### src/rtl/pri_rr_arbiter.sv
// Round-robin arbiter with a registered one-hot grant, held until the owner drops its request.
// Define PRI_ARB_TIMEOUT_EN to force a release after MAX_HOLD grant cycles when others wait.
module pri_rr_arbiter #(
  parameter int N        = 8,
  parameter int IDX_W    = 3,
  parameter int MAX_HOLD = 16,
  parameter int CNT_W    = 5
) (
  input  logic             clk,
  input  logic             rst_n,
  input  logic [N-1:0]     req,
  output logic [N-1:0]     gnt,
  output logic [IDX_W-1:0] gnt_idx,
  output logic             gnt_valid,
  output logic             timeout
);

  typedef enum logic {IDLE, GRANT} state_t;

  state_t           state, next_state;
  logic [IDX_W-1:0] ptr, next_ptr, next_idx;
  logic [IDX_W-1:0] search_start, after_owner, win_idx, pos;
  logic [N-1:0]     next_gnt, search_req, owner_mask;
  logic             do_search, win_found, force_rel;

  generate
    if (N < 2 || IDX_W != $clog2(N) || CNT_W < $clog2(MAX_HOLD + 1)) begin : g_param_check
      $error("pri_rr_arbiter: inconsistent N/IDX_W/MAX_HOLD/CNT_W");
    end
  endgenerate

  assign owner_mask  = N'(1) << gnt_idx;
  assign after_owner = (gnt_idx == IDX_W'(N - 1)) ? '0 : gnt_idx + 1'b1;

  // A release (voluntary or forced) restarts the search just past the owner and excludes it.
  always_comb begin
    do_search    = 1'b0;
    search_start = ptr;
    search_req   = req;
    next_ptr     = ptr;
    if (state == IDLE) begin
      do_search = 1'b1;
    end else if (!req[gnt_idx] || force_rel) begin
      do_search    = 1'b1;
      search_start = after_owner;
      search_req   = req & ~owner_mask;
      next_ptr     = after_owner;
    end
  end

  // Descending offset scan so the lowest offset from search_start is the last to write win_idx.
  always_comb begin
    win_found = 1'b0;
    win_idx   = '0;
    pos       = '0;
    for (int k = N - 1; k >= 0; k--) begin
      pos = IDX_W'((int'(search_start) + k) % N);
      if (search_req[pos]) begin
        win_found = 1'b1;
        win_idx   = pos;
      end
    end
  end

  always_comb begin
    next_state = state;
    next_gnt   = gnt;
    next_idx   = gnt_idx;
    if (do_search) begin
      if (win_found) begin
        next_state = GRANT;
        next_gnt   = N'(1) << win_idx;
        next_idx   = win_idx;
      end else begin
        next_state = IDLE;
        next_gnt   = '0;
        next_idx   = '0;
      end
    end
  end

  always_ff @(posedge clk or negedge rst_n) begin
    if (!rst_n) begin
      state     <= IDLE;
      ptr       <= '0;
      gnt       <= '0;
      gnt_idx   <= '0;
      gnt_valid <= 1'b0;
    end else begin
      state     <= next_state;
      ptr       <= next_ptr;
      gnt       <= next_gnt;
      gnt_idx   <= next_idx;
      gnt_valid <= |next_gnt;
    end
  end

`ifdef PRI_ARB_TIMEOUT_EN
  logic [CNT_W-1:0] hold_cnt;

  // Forced release only when someone else is waiting; a lone owner keeps the grant.
  assign force_rel = (state == GRANT) && req[gnt_idx] &&
                     (hold_cnt == CNT_W'(MAX_HOLD - 1)) && |(req & ~owner_mask);

  always_ff @(posedge clk or negedge rst_n) begin
    if (!rst_n) begin
      hold_cnt <= '0;
      timeout  <= 1'b0;
    end else begin
      timeout <= force_rel;
      if (next_state == IDLE || (do_search && win_found))
        hold_cnt <= '0;
      else if (hold_cnt != CNT_W'(MAX_HOLD))
        hold_cnt <= hold_cnt + 1'b1;
    end
  end
`else
  assign force_rel = 1'b0;
  assign timeout   = 1'b0;
`endif

endmodule

### config.mk
export PLATFORM = ihp-sg13g2
export DESIGN_NAME = pri_rr_arbiter
export DESIGN_NICKNAME = d
export VERILOG_FILES = /design/src/rtl/pri_rr_arbiter.sv
export SDC_FILE = /design/constraint.sdc
export NUM_CORES = 1
export LEC_CHECK = 0
export BUFFER_PORTS_ARGS = -buffer_cell sg13g2_buf_2
export CAP_MARGIN = 20
export CORE_UTILIZATION = 30
export CTS_BUF_LIST = sg13g2_buf_2 sg13g2_buf_4 sg13g2_buf_8
export DETAILED_ROUTE_END_ITERATION = 6
export MAX_ROUTING_LAYER = Metal4
export PLACE_DENSITY_LB_ADDON = 0.3
export SKIP_LAST_GASP = 1
export SLEW_MARGIN = 20
export SYNTH_ARGS = -nofsm -noshare
export SYNTH_HDL_FRONTEND = slang
export SYNTH_SLANG_ARGS = --single-unit
### constraint.sdc
create_clock -name clk -period 6.4 [get_ports clk]
set_input_delay 0.64 -clock clk [delete_from_list [all_inputs] [get_ports clk]]
set_output_delay 0.64 -clock clk [all_outputs]
set_load 0.05 [all_outputs]
# Word level (Yosys, flattened, before mapping)
# Index checks and enable logic that the tools add are counted.
[totals]
rom_bits = 0
word_cells = 73
inputBits = 10
latch_bits = 0
memories = 0
out_inout_bits = 13
mem_bits_rw = 0
reg_bits = 16
[classes]
multipliers = 0
bitwise_logic = 2
addsub = 8
shifts = 2
n_lt_le_gt_ge = 9
n_reduce_logical = 1
div_mod_pow = 0
n_eq_ne = 1
muxes = 45
[op_table]
columns = ["operator", "count"]
rows = [
  ["$lt 3x4->1 const B", 9],
  ["$mux 3", 12],
  ["$mux 8", 4],
  ["$bmux 1 s3", 9],
  ["$mux 1", 20],
  ["$shl 1x3->8 const A", 2],
  ["$add 3x3->3 const B", 4],
  ["$and 8x8->8", 1],
  ["$not 8->8", 1],
  ["$reduce_or 8->1", 1],
  ["$add 3x1->3 const B", 2],
  ["$add 3x2->3 const B", 2],
  ["$eq 3x3->1 const B", 1],
]

# Logic depth before layout (Yosys ltp)
# Gate-level depths: netlist of run 1.
[depth]
ltp_word = 19
depth_mapped = 16
ltp_nobuf = 12

# Worst setup path before layout of run 1
# Ideal clock, no wire load.
[synth_path]
kind = "input port to flip-flop"
startpoint = "in req[3]"
endpoint = "reg gnt[0]"
slack_ns = 3.758
t_required_ns = 6.283
arrival_time_ns = 2.525
cell_stages = 14
n_path_buf = 3
setup_time_ns = 0.117
path_cell_list = "buf_2 -> mux2_1 -> mux4_1 -> buf_4 -> buf_1 -> nor4_1 -> a221oi_1 -> nor2_1 -> mux2_1 -> a21o_1 -> a221oi_1 -> mux2_2 -> nor2b_2 -> a21o_1"
[synth_between]
elab_chain_cells = 18
word_cells_on_any_way = 51
cone_classes = "7 x add/sub; 1 x shift; 42 x mux; 1 x bitwise"
[synth_rtl]
columns = ["item", "line", "rtl"]
rows = [
  ["from (decl)", "11", "input logic [N-1:0] req,"],
  ["$bmux 1 s3", "43", "end else if (!req[gnt_idx] || force_rel) begin"],
  ["$mux 1 (implied by the code)", "43", ""],
  ["$mux 3 (2 in a row)", "--", ""],
  ["$add 3x3->3", "57", "pos = IDX_W'((int'(search_start) + k) % N);"],
  ["$bmux 1 s3", "58", "if (search_req[pos]) begin"],
  ["$mux 1 (implied by the code)", "58", ""],
  ["$mux 3 (8 in a row)", "58", ""],
  ["$shl 1x3->8", "72", "next_gnt = N'(1) << win_idx;"],
  ["$mux 8", "70", "if (win_found) begin"],
  ["$mux 8 *", "69", "if (do_search) begin"],
  ["named net next_gnt[0]", "23", "logic [N-1:0] next_gnt, search_req, owner_mask;"],
  ["to (signal assigned)", "92", "gnt <= next_gnt;"],
  ["to (decl)", "12", "output logic [N-1:0] gnt,"],
]
# Mark *: on every way through the listed nets, which the timed path passes. The rest lies on a longest branch. The select of a mux whose other input is x is not followed.
# A chain may end at the register's enable or synchronous reset.

# Worst setup path after layout of run 1
[layout_path]
startpoint = "in req[7]"
endpoint = "reg gnt[7]"
# Same word-level chain as after synthesis.

==> results of run 1 <==
==> final cells by class <==
class,instances,area [um2]
multi-input combinational,264,2936
sequential,16,783.8
tie,1,7.258
fill,922,8885
inverter,15,87.09
clock buffer,5,72.58
timing repair buffer,50,401.0
==> final timing paths <==
path | startpoint | end | slack, ns | cells past startpoint
worst min register to register | gnt[5] | gnt[5] | 0.30 | 2
min in group asynchronous | rst_n | gnt[2] | 0.87 | 2
worst max-delay path | req[7] | gnt[7] | 3.28 | 15
worst max register to register | gnt_idx[0] | gnt[7] | 3.30 | 16
max in group asynchronous | rst_n | gnt[0] | 5.49 | 2
worst min-delay path | gnt[5] | gnt[5] | 0.30 | 2
==> critical path, delay by kind of cell <==
kind	cells	cell delay, ns
mux	2	0.39
simple gates	4	0.75
compound gates	5	0.78
buf+inv	4	0.59
==> flip-flops by register name, indices dropped and copies added, names as in the netlist <==
name,count
gnt,8
gnt_valid,1
gnt_idx,3
state,1
ptr,3
==> through the flow <==
step | setup WS (ns) | util, %
finish | 3.279 | 32.55
global route | 3.010 | 32.55
CTS | 3.283 | 32.55
detailed placement | 3.110 | 32.00
global placement | 3.114 | 32.00
floorplan | 3.758 | -
==> routing by layer <==
metal   share of wire, %  routed length [um]  track usage [%]  up-vias
Metal5                 0                   0                -        -
Metal4               4.7                 441                0        0
Metal3                44                4182            8.570       69
Metal2                51                4779            14.29     1135
Metal1                 -                   -                -     1258
==> cells by family after synthesis <==
logic type | share of synthesized area, %
other | 0.1781
flip-flops | 19.24
AND/OR/NAND/NOR | 36.51
XOR/XNOR | 1.069
multiplexers | 13.27
AO/OA/AOI/OAI | 21.19
buffers and inverters | 8.549
==> cell usage in the layout, fill, tap and decap left out <==
master / synthesis / layout
a21o_1: 10 / 10
a21oi_1: 15 / 15
a221oi_1: 13 / 13
a22oi_1: 7 / 7
and2_1: 19 / 19
and3_1: 3 / 3
and4_1: 7 / 7
buf_1: 17 / 29
buf_2: 6 / 21
buf_4: 1 / 5
dfrbpq_1: 16 / 16
inv_1: 12 / 12
inv_2: 3 / 3
mux2_1: 14 / 14
mux2_2: 1 / 1
mux4_1: 7 / 7
nand2_1: 28 / 28
nand2_2: 1 / 1
nand2b_1: 5 / 5
nand3_1: 11 / 11
nand4_1: 12 / 12
nor2_1: 37 / 37
nor2b_1: 1 / 1
nor2b_2: 1 / 1
nor3_1: 4 / 4
nor4_1: 4 / 4
o21ai_1: 37 / 37
or2_1: 2 / 2
or3_1: 12 / 12
or4_1: 10 / 10
tielo: 1 / 1
xnor2_1: 1 / 1
xor2_1: 2 / 2
==> out/metrics.cfg, run 1 <==
[worst_hold_path]
min_path_type=reg2reg

[clock_tree]
h-tree-depth=2
postCtsHoldBufs=0
post_cts_resized=0
cts_sinks=16
clk_latency_ns=0.18
cts_tree=done
clk_path_buf_depth=2
clk_root_buffer_cell=buf_4
clk_pin_slew_ns=0.03
numCtsBuffers=5
post-cts-setup-buffers=0

[sta]
fin_crit_sh_pct=48.77
tightest_slew_ns=0.4490
slew_headroom_pct=82.09
setup_violations=0
grt_setup_unrepaired=false
fin_hold_ws_ns=0.2990
finalMaxSlewViolations=0
max_freq_mhz=320.4
finClkSkew_ns=0.002916
drv_fanout=0
setup_tns_ns=0
period_minus_slack_ns=3.121
hold_viol_final=0

[floorplan]
core_area_mm2=0.01317
dieHeight_um=151.6
tapCellCount=0
fp.dieW_um=151.6
io_pins=23
std_cell_rows=30
die-area_mm2=0.02297
initial_utilization_pct=30.94

[grt]
grt_usage_pct=7.712
antenna_found_initial=0
grt_max_degree=9
grt_pass1_vias=2529
gr-total-overflow=0
grt_pass1_wl_mm=15.48

[drt]
wl_per_cell_um=26.79
vias_per_cell=7.014
vias=2462
drc=0
firstDrtPassIters=4
drtAntennaViolNets=0
totalWireLength_mm=9.403
drt_iter0_markers=178

[run_status]
status=complete, no violations

[critical_path]
cp-start-kind=input pin
cp.required_ns=6.45
critPathCaptureType=flip-flop
path_class=in2reg
cpPeakStageDelay_ns=0.30
slowest_stage=nand2_1
crit_arrival_ns=3.17
path_max_fanout=8
crit_chain=buf_2, mux4_1, mux2_1, nor2b_1, nand2_1, inv_1, buf_1, buf_1, nor2_1, a221oi_1, a21o_1, a22oi_1, o21ai_1, nand3_1, o21ai_1

[final_layout]
final_area_mm2=0.004287
diodes=0
layout.cells.non_filler=351
area_growth_syn_to_layout_pct=5.209
layout-drive-gt1-share_pct=9.117
final_nets=363

[placed_design]
placed_cells_incl_taps=346
dpl.hpwl_mm=7.631
globalplace.congestion=0.6205
port_buffers=21
dpl_cell_area_mm2=0.004215

[yosys]
synthTopCellsByCount=nor2_1, o21ai_1, nand2_1, and2_1, buf_1
yosysWarnings=1
syn_inst=322
syn-mean-instance-area_um2=12.66
synth_seq_cells=16
synth_area_leaders=dfrbpq_1, o21ai_1, nor2_1
syn_area_mm2=0.004075
yosys.area.top_type_share_pct=19.24
synth_ff_type=dfrbpq_1
synth_nets=332
synth_top_area_cell=dfrbpq_1
ys_types=35
seq_area_frac_synth_pct=19.24

[run]
drv_cap=0

Power of run 1 is left out: the tool's default activity adds up to more than one toggle a clock period on the data nets, which glitch-free logic cannot reach.
==> run 2: changes to the inputs <==
==> constraint.sdc (replaced) <==
create_clock -name clk -period 3 [get_ports clk]
set_input_delay 0.3 -clock clk [delete_from_list [all_inputs] [get_ports clk]]
set_output_delay 0.3 -clock clk [all_outputs]
set_load 0.05 [all_outputs]
==> out/metrics.cfg, run 2 (same netlist as run 1, synthesis figures left out) <==
[clock_tree]
clk_latency_ns=0.18
clk_root_buffer_cell=buf_4
cts_tree=done
clk_path_buf_depth=2
post-cts-setup-buffers=0
numCtsBuffers=5
post_cts_resized=0
postCtsHoldBufs=0
clk_pin_slew_ns=0.04
cts_sinks=16
h-tree-depth=2

[final_layout]
regMostFlops=gnt
largest_reg_flops=8
final_util_pct=33.17
layout-drive-gt1-share_pct=9.116
multiInputGateArea_mm2=0.002936
ff_latch_area_um2=783.8
fillers=922
final_nets=374
layout_commonest_cell=buf_1
layout.cells.non_filler=362
final_cell_mix=buf_1, o21ai_1, nor2_1
reg_top3=gnt: 8 flops, gnt_idx: 3 flops, ptr: 3 flops
area_growth_syn_to_layout_pct=7.213
diodes=0

[floorplan]
dieHeight_um=151.6
tapCellCount=0
io_pins=23
die-area_mm2=0.02297
std_cell_rows=30
initial_utilization_pct=30.94
core_area_mm2=0.01317
fp.dieW_um=151.6

[drt]
drtAntennaViolNets=0
vias_per_cell=6.994
totalWireLength_mm=9.606
firstDrtPassIters=4
vias=2532
wl_per_cell_um=26.54
drc=0
drt_iter0_markers=200

[run_status]
status=complete, no violations

[placed_design]
globalplace.congestion=0.6259
dpl.hpwl_mm=7.939
placed_cells_incl_taps=357
port_buffers=21

[sta]
finalMaxSlewViolations=0
setup_violations=0
fin_hold_ws_ns=0.2924
finClkSkew_ns=0.003315
slew_headroom_pct=83.59
period_minus_slack_ns=2.782
setup_tns_ns=0
hold_viol_final=0
grt_setup_unrepaired=false
tightest_slew_ns=0.4114
max_freq_mhz=359.4
drv_fanout=0
fin_crit_sh_pct=92.75

[grt]
grt_max_degree=9
grt_pass1_vias=2511
grt_usage_pct=7.974
antenna_found_initial=0
grt_pass1_wl_mm=16.05
gr-total-overflow=0

[critical_path]
cpMostUsedCell=buf_1
slowest_stage=dfrbpq_1
cp-start-kind=flip-flop
critPathCaptureType=flip-flop
path_max_fanout=7
crit_chain=buf_1, mux4_1, mux2_1, nor2b_1, nand2_1, buf_1, buf_1, nor2_1, a221oi_1, a21oi_1, nand3_1, o21ai_1, nand3_1, o21ai_1
path_class=reg2reg
cpPeakStageDelay_ns=0.29
cp.required_ns=3.04
crit_arrival_ns=2.82

[run]
drv_cap=0

[worst_hold_path]
min_path_type=in2async

==> run 2: cell count changes in the layout (fill, tap and decap cells not counted) <==
cell,before,now
buf_1,29,39
buf_2,21,22
==> run 2: stage by stage <==
stage          setup slack [ns]  instance area, um2
3_3_place_gp             0.2655                4297
4_1_cts                  0.2372                4369
5_1_grt                 0.02090                4369
6_report                 0.2175                4369
2_1_floorplan            0.5595                4075
3_5_place_dp             0.2421                4297
==> run 2: path summary, 6_finish.rpt <==
check	slack (ns)	depth (start not counted)	startpoint	endpoint
min in group clk	0.29	2	gnt[7]	gnt[7]
setup / recovery	0.22	14	gnt_idx[0]	gnt[2]
max in group asynchronous	2.43	2	rst_n	gnt_idx[0]
hold / removal	0.29	1	rst_n	gnt[2]
setup reg to reg	0.22	14	gnt_idx[0]	gnt[2]
hold reg to reg	0.29	2	gnt[7]	gnt[7]
==> run 2: cell type report <==
class                   count  area share (%)
repair buffers             61           11.05
inverters                  15           1.993
clock buffers               5           1.661
multi-input cells         264           67.19
flip-flops and latches     16           17.94
tie cells                   1          0.1661
==> run 2: worst max-delay path, delay by kind of cell (launching register included) <==
kind                   cells  cell delay, ns
AOI/OAI and AO/OA          4            0.63
buffers and inverters      3            0.52
muxes                      2            0.44
DFF                        1            0.29
and+or+nand+nor            5            0.76
==> run 2: metal layers <==
layer   vias to the layer above  share of wire [%]  GRT usage (%)  routed length, um
Metal4                        0                4.3              0                411
Metal5                        -                  0              -                  0
Metal2                     1180                 53          15.44               5081
Metal3                       72                 43          8.361               4113
Metal1                     1280                  -              -                  -
Power of run 2 is left out for the same reason.
==> run 3: changes to the inputs <==
--- a/config.mk
+++ b/config.mk
@@ -6,8 +6,8 @@
 export NUM_CORES = 1
 export LEC_CHECK = 0
 export BUFFER_PORTS_ARGS = -buffer_cell sg13g2_buf_2
-export CAP_MARGIN = 20
-export CORE_UTILIZATION = 30
+export CAP_MARGIN = 25
+export CORE_UTILIZATION = 41
 export CTS_BUF_LIST = sg13g2_buf_2 sg13g2_buf_4 sg13g2_buf_8
 export DETAILED_ROUTE_END_ITERATION = 6
 export MAX_ROUTING_LAYER = Metal4
==> out/metrics.cfg, run 3 (same netlist as run 1, synthesis figures left out) <==
[run_status]
status=complete, no violations

[drt]
totalWireLength_mm=9.131
drt_iter0_markers=259
wl_metal4_um=558
firstDrtPassIters=4
wl_metal3_mm=3.984
drc=0
vias=2573
vias_per_cell=7.127
drtAntennaViolNets=0
wl_per_cell_um=25.29
wl_metal2_mm=4.588

[final_layout]
diodes=0
layout-drive-gt1-share_pct=9.418
final_area_mm2=0.004378
reg_top3=gnt: 8 flops, gnt_idx: 3 flops, ptr: 3 flops
regMostFlops=gnt
layout.cells.non_filler=361
final_nets=373
final_cell_mix=o21ai_1, nor2_1, buf_1
area_growth_syn_to_layout_pct=7.436
largest_reg_flops=8
fillers=637

[critical_path]
r2r_end=gnt[0]
worstReg2RegStart=gnt_idx[0]
cp.required_ns=3.06
path_max_fanout=8
path_class=reg2reg
rrSetupSlack_ns=0.25
crit_chain=buf_8, mux2_1, mux4_1, buf_1, o21ai_1, nand4_1, mux2_1, a22oi_1, a221oi_1, o21ai_1, a21oi_1, nor3_1, a21o_1
cp_num_buf_inv=2
worstRegToRegCells=13
critPathCaptureType=flip-flop
crit_arrival_ns=2.81
slowest_stage=nand4_1
cp-start-kind=flip-flop
cp_top_family=compound AO/OA/AOI/OAI gates
cpPeakStageDelay_ns=0.40

[floorplan]
fp.dieW_um=134.7
io_pins=23
tapCellCount=0
std_cell_rows=26
die-area_mm2=0.01814
dieHeight_um=134.7
initial_utilization_pct=41.73
core_area_mm2=0.009765

[worst_hold_path]
hold_start=gnt[7]
whs_path_depth=2
min_path_type=reg2reg
min_to=gnt[7]

[clock_tree]
clk_latency_ns=0.18
clk_pin_slew_ns=0.04
clk_root_buffer_cell=buf_4
post_cts_resized=0
cts_tree=done
postCtsHoldBufs=0
numCtsBuffers=5
clk_path_buf_depth=2
h-tree-depth=2
cts_sinks=16

[sta]
setup_ws_ns=0.2536
setup_violations=0
setup_tns_ns=0
grt_setup_unrepaired=false
finClkSkew_ns=0.001911
hold_viol_final=0
fin_crit_sh_pct=91.55
slew_headroom_pct=82.35
tightest_slew_ns=0.4425
period_minus_slack_ns=2.746
drv_fanout=0
max_freq_mhz=364.1
finalMaxSlewViolations=0

[grt]
grt_max_degree=9
antenna_found_initial=0
grt_pass1_wl_mm=14.75
grt_pass1_vias=2410
grt_usage_pct=9.607
gr-total-overflow=0

[placed_design]
placed_cells_incl_taps=353
dpl.hpwl_mm=7.385
dpl_cell_area_mm2=0.004282
pre_cts_ws_ns=0.2206
port_buffers=21
globalplace.congestion=0.6700

[run]
drv_cap=0

run 3: worst max path at each step:
stage | slack [ns] | depth (start not counted) | from | to
2_1_floorplan | 0.56 | 14 | gnt_idx[0] | gnt[0]
3_3_place_gp | 0.29 | 13 | gnt_idx[0] | gnt[5]
3_5_place_dp | 0.22 | 13 | gnt_idx[0] | gnt[4]
4_1_cts | 0.20 | 13 | gnt_idx[0] | gnt[4]
5_1_grt | 0.05 | 13 | gnt_idx[0] | gnt[7]
6_report | 0.25 | 13 | gnt_idx[0] | gnt[0]
run 3: metal layers:
layer	vias up	GRT usage (%)	part of all wire [%]
Metal1	1278	-	-
Metal2	1195	17.59	50
Metal3	100	10.53	44
Metal4	0	0.4170	6.1
Metal5	-	-	0
run 3: what timing repair did:
| action | in CTS | in global routing |
|---|---|---|
| setup buffers | 0 | 3 |
| endpoints found under the hold margin | 0 | 0 |
| endpoints found under the setup margin | 0 | 9 |
run 3: layout make-up:
cell class                 instances  area [um2]  area share (%)
multi-input combinational        264        2936           67.05
sequential                        16       783.8           17.90
timing repair buffer              60       491.7           11.23
inverter                          15       87.09           1.989
clock buffer                       5       72.58           1.658
tie                                1       7.258          0.1658
run 3: per-stage QoR:
step / hold slack, ns / util (%)
2_1_floorplan: 0.3918 / -
3_3_place_gp: 0.2875 / 43.85
3_5_place_dp: 0.2901 / 43.85
4_1_cts: 0.2997 / 44.59
5_1_grt: 0.3235 / 44.83
6_report: 0.2961 / 44.83
run 3: worst reg2reg max path: cells and delay by family (launching register included):
kind	cells	stage delay (ns)
AOI/OAI and AO/OA	6	0.79
buffers and inverters	2	0.31
DFF	1	0.29
muxes	3	0.67
and+or+nand+nor	2	0.57
Power of run 3 is left out for the same reason.
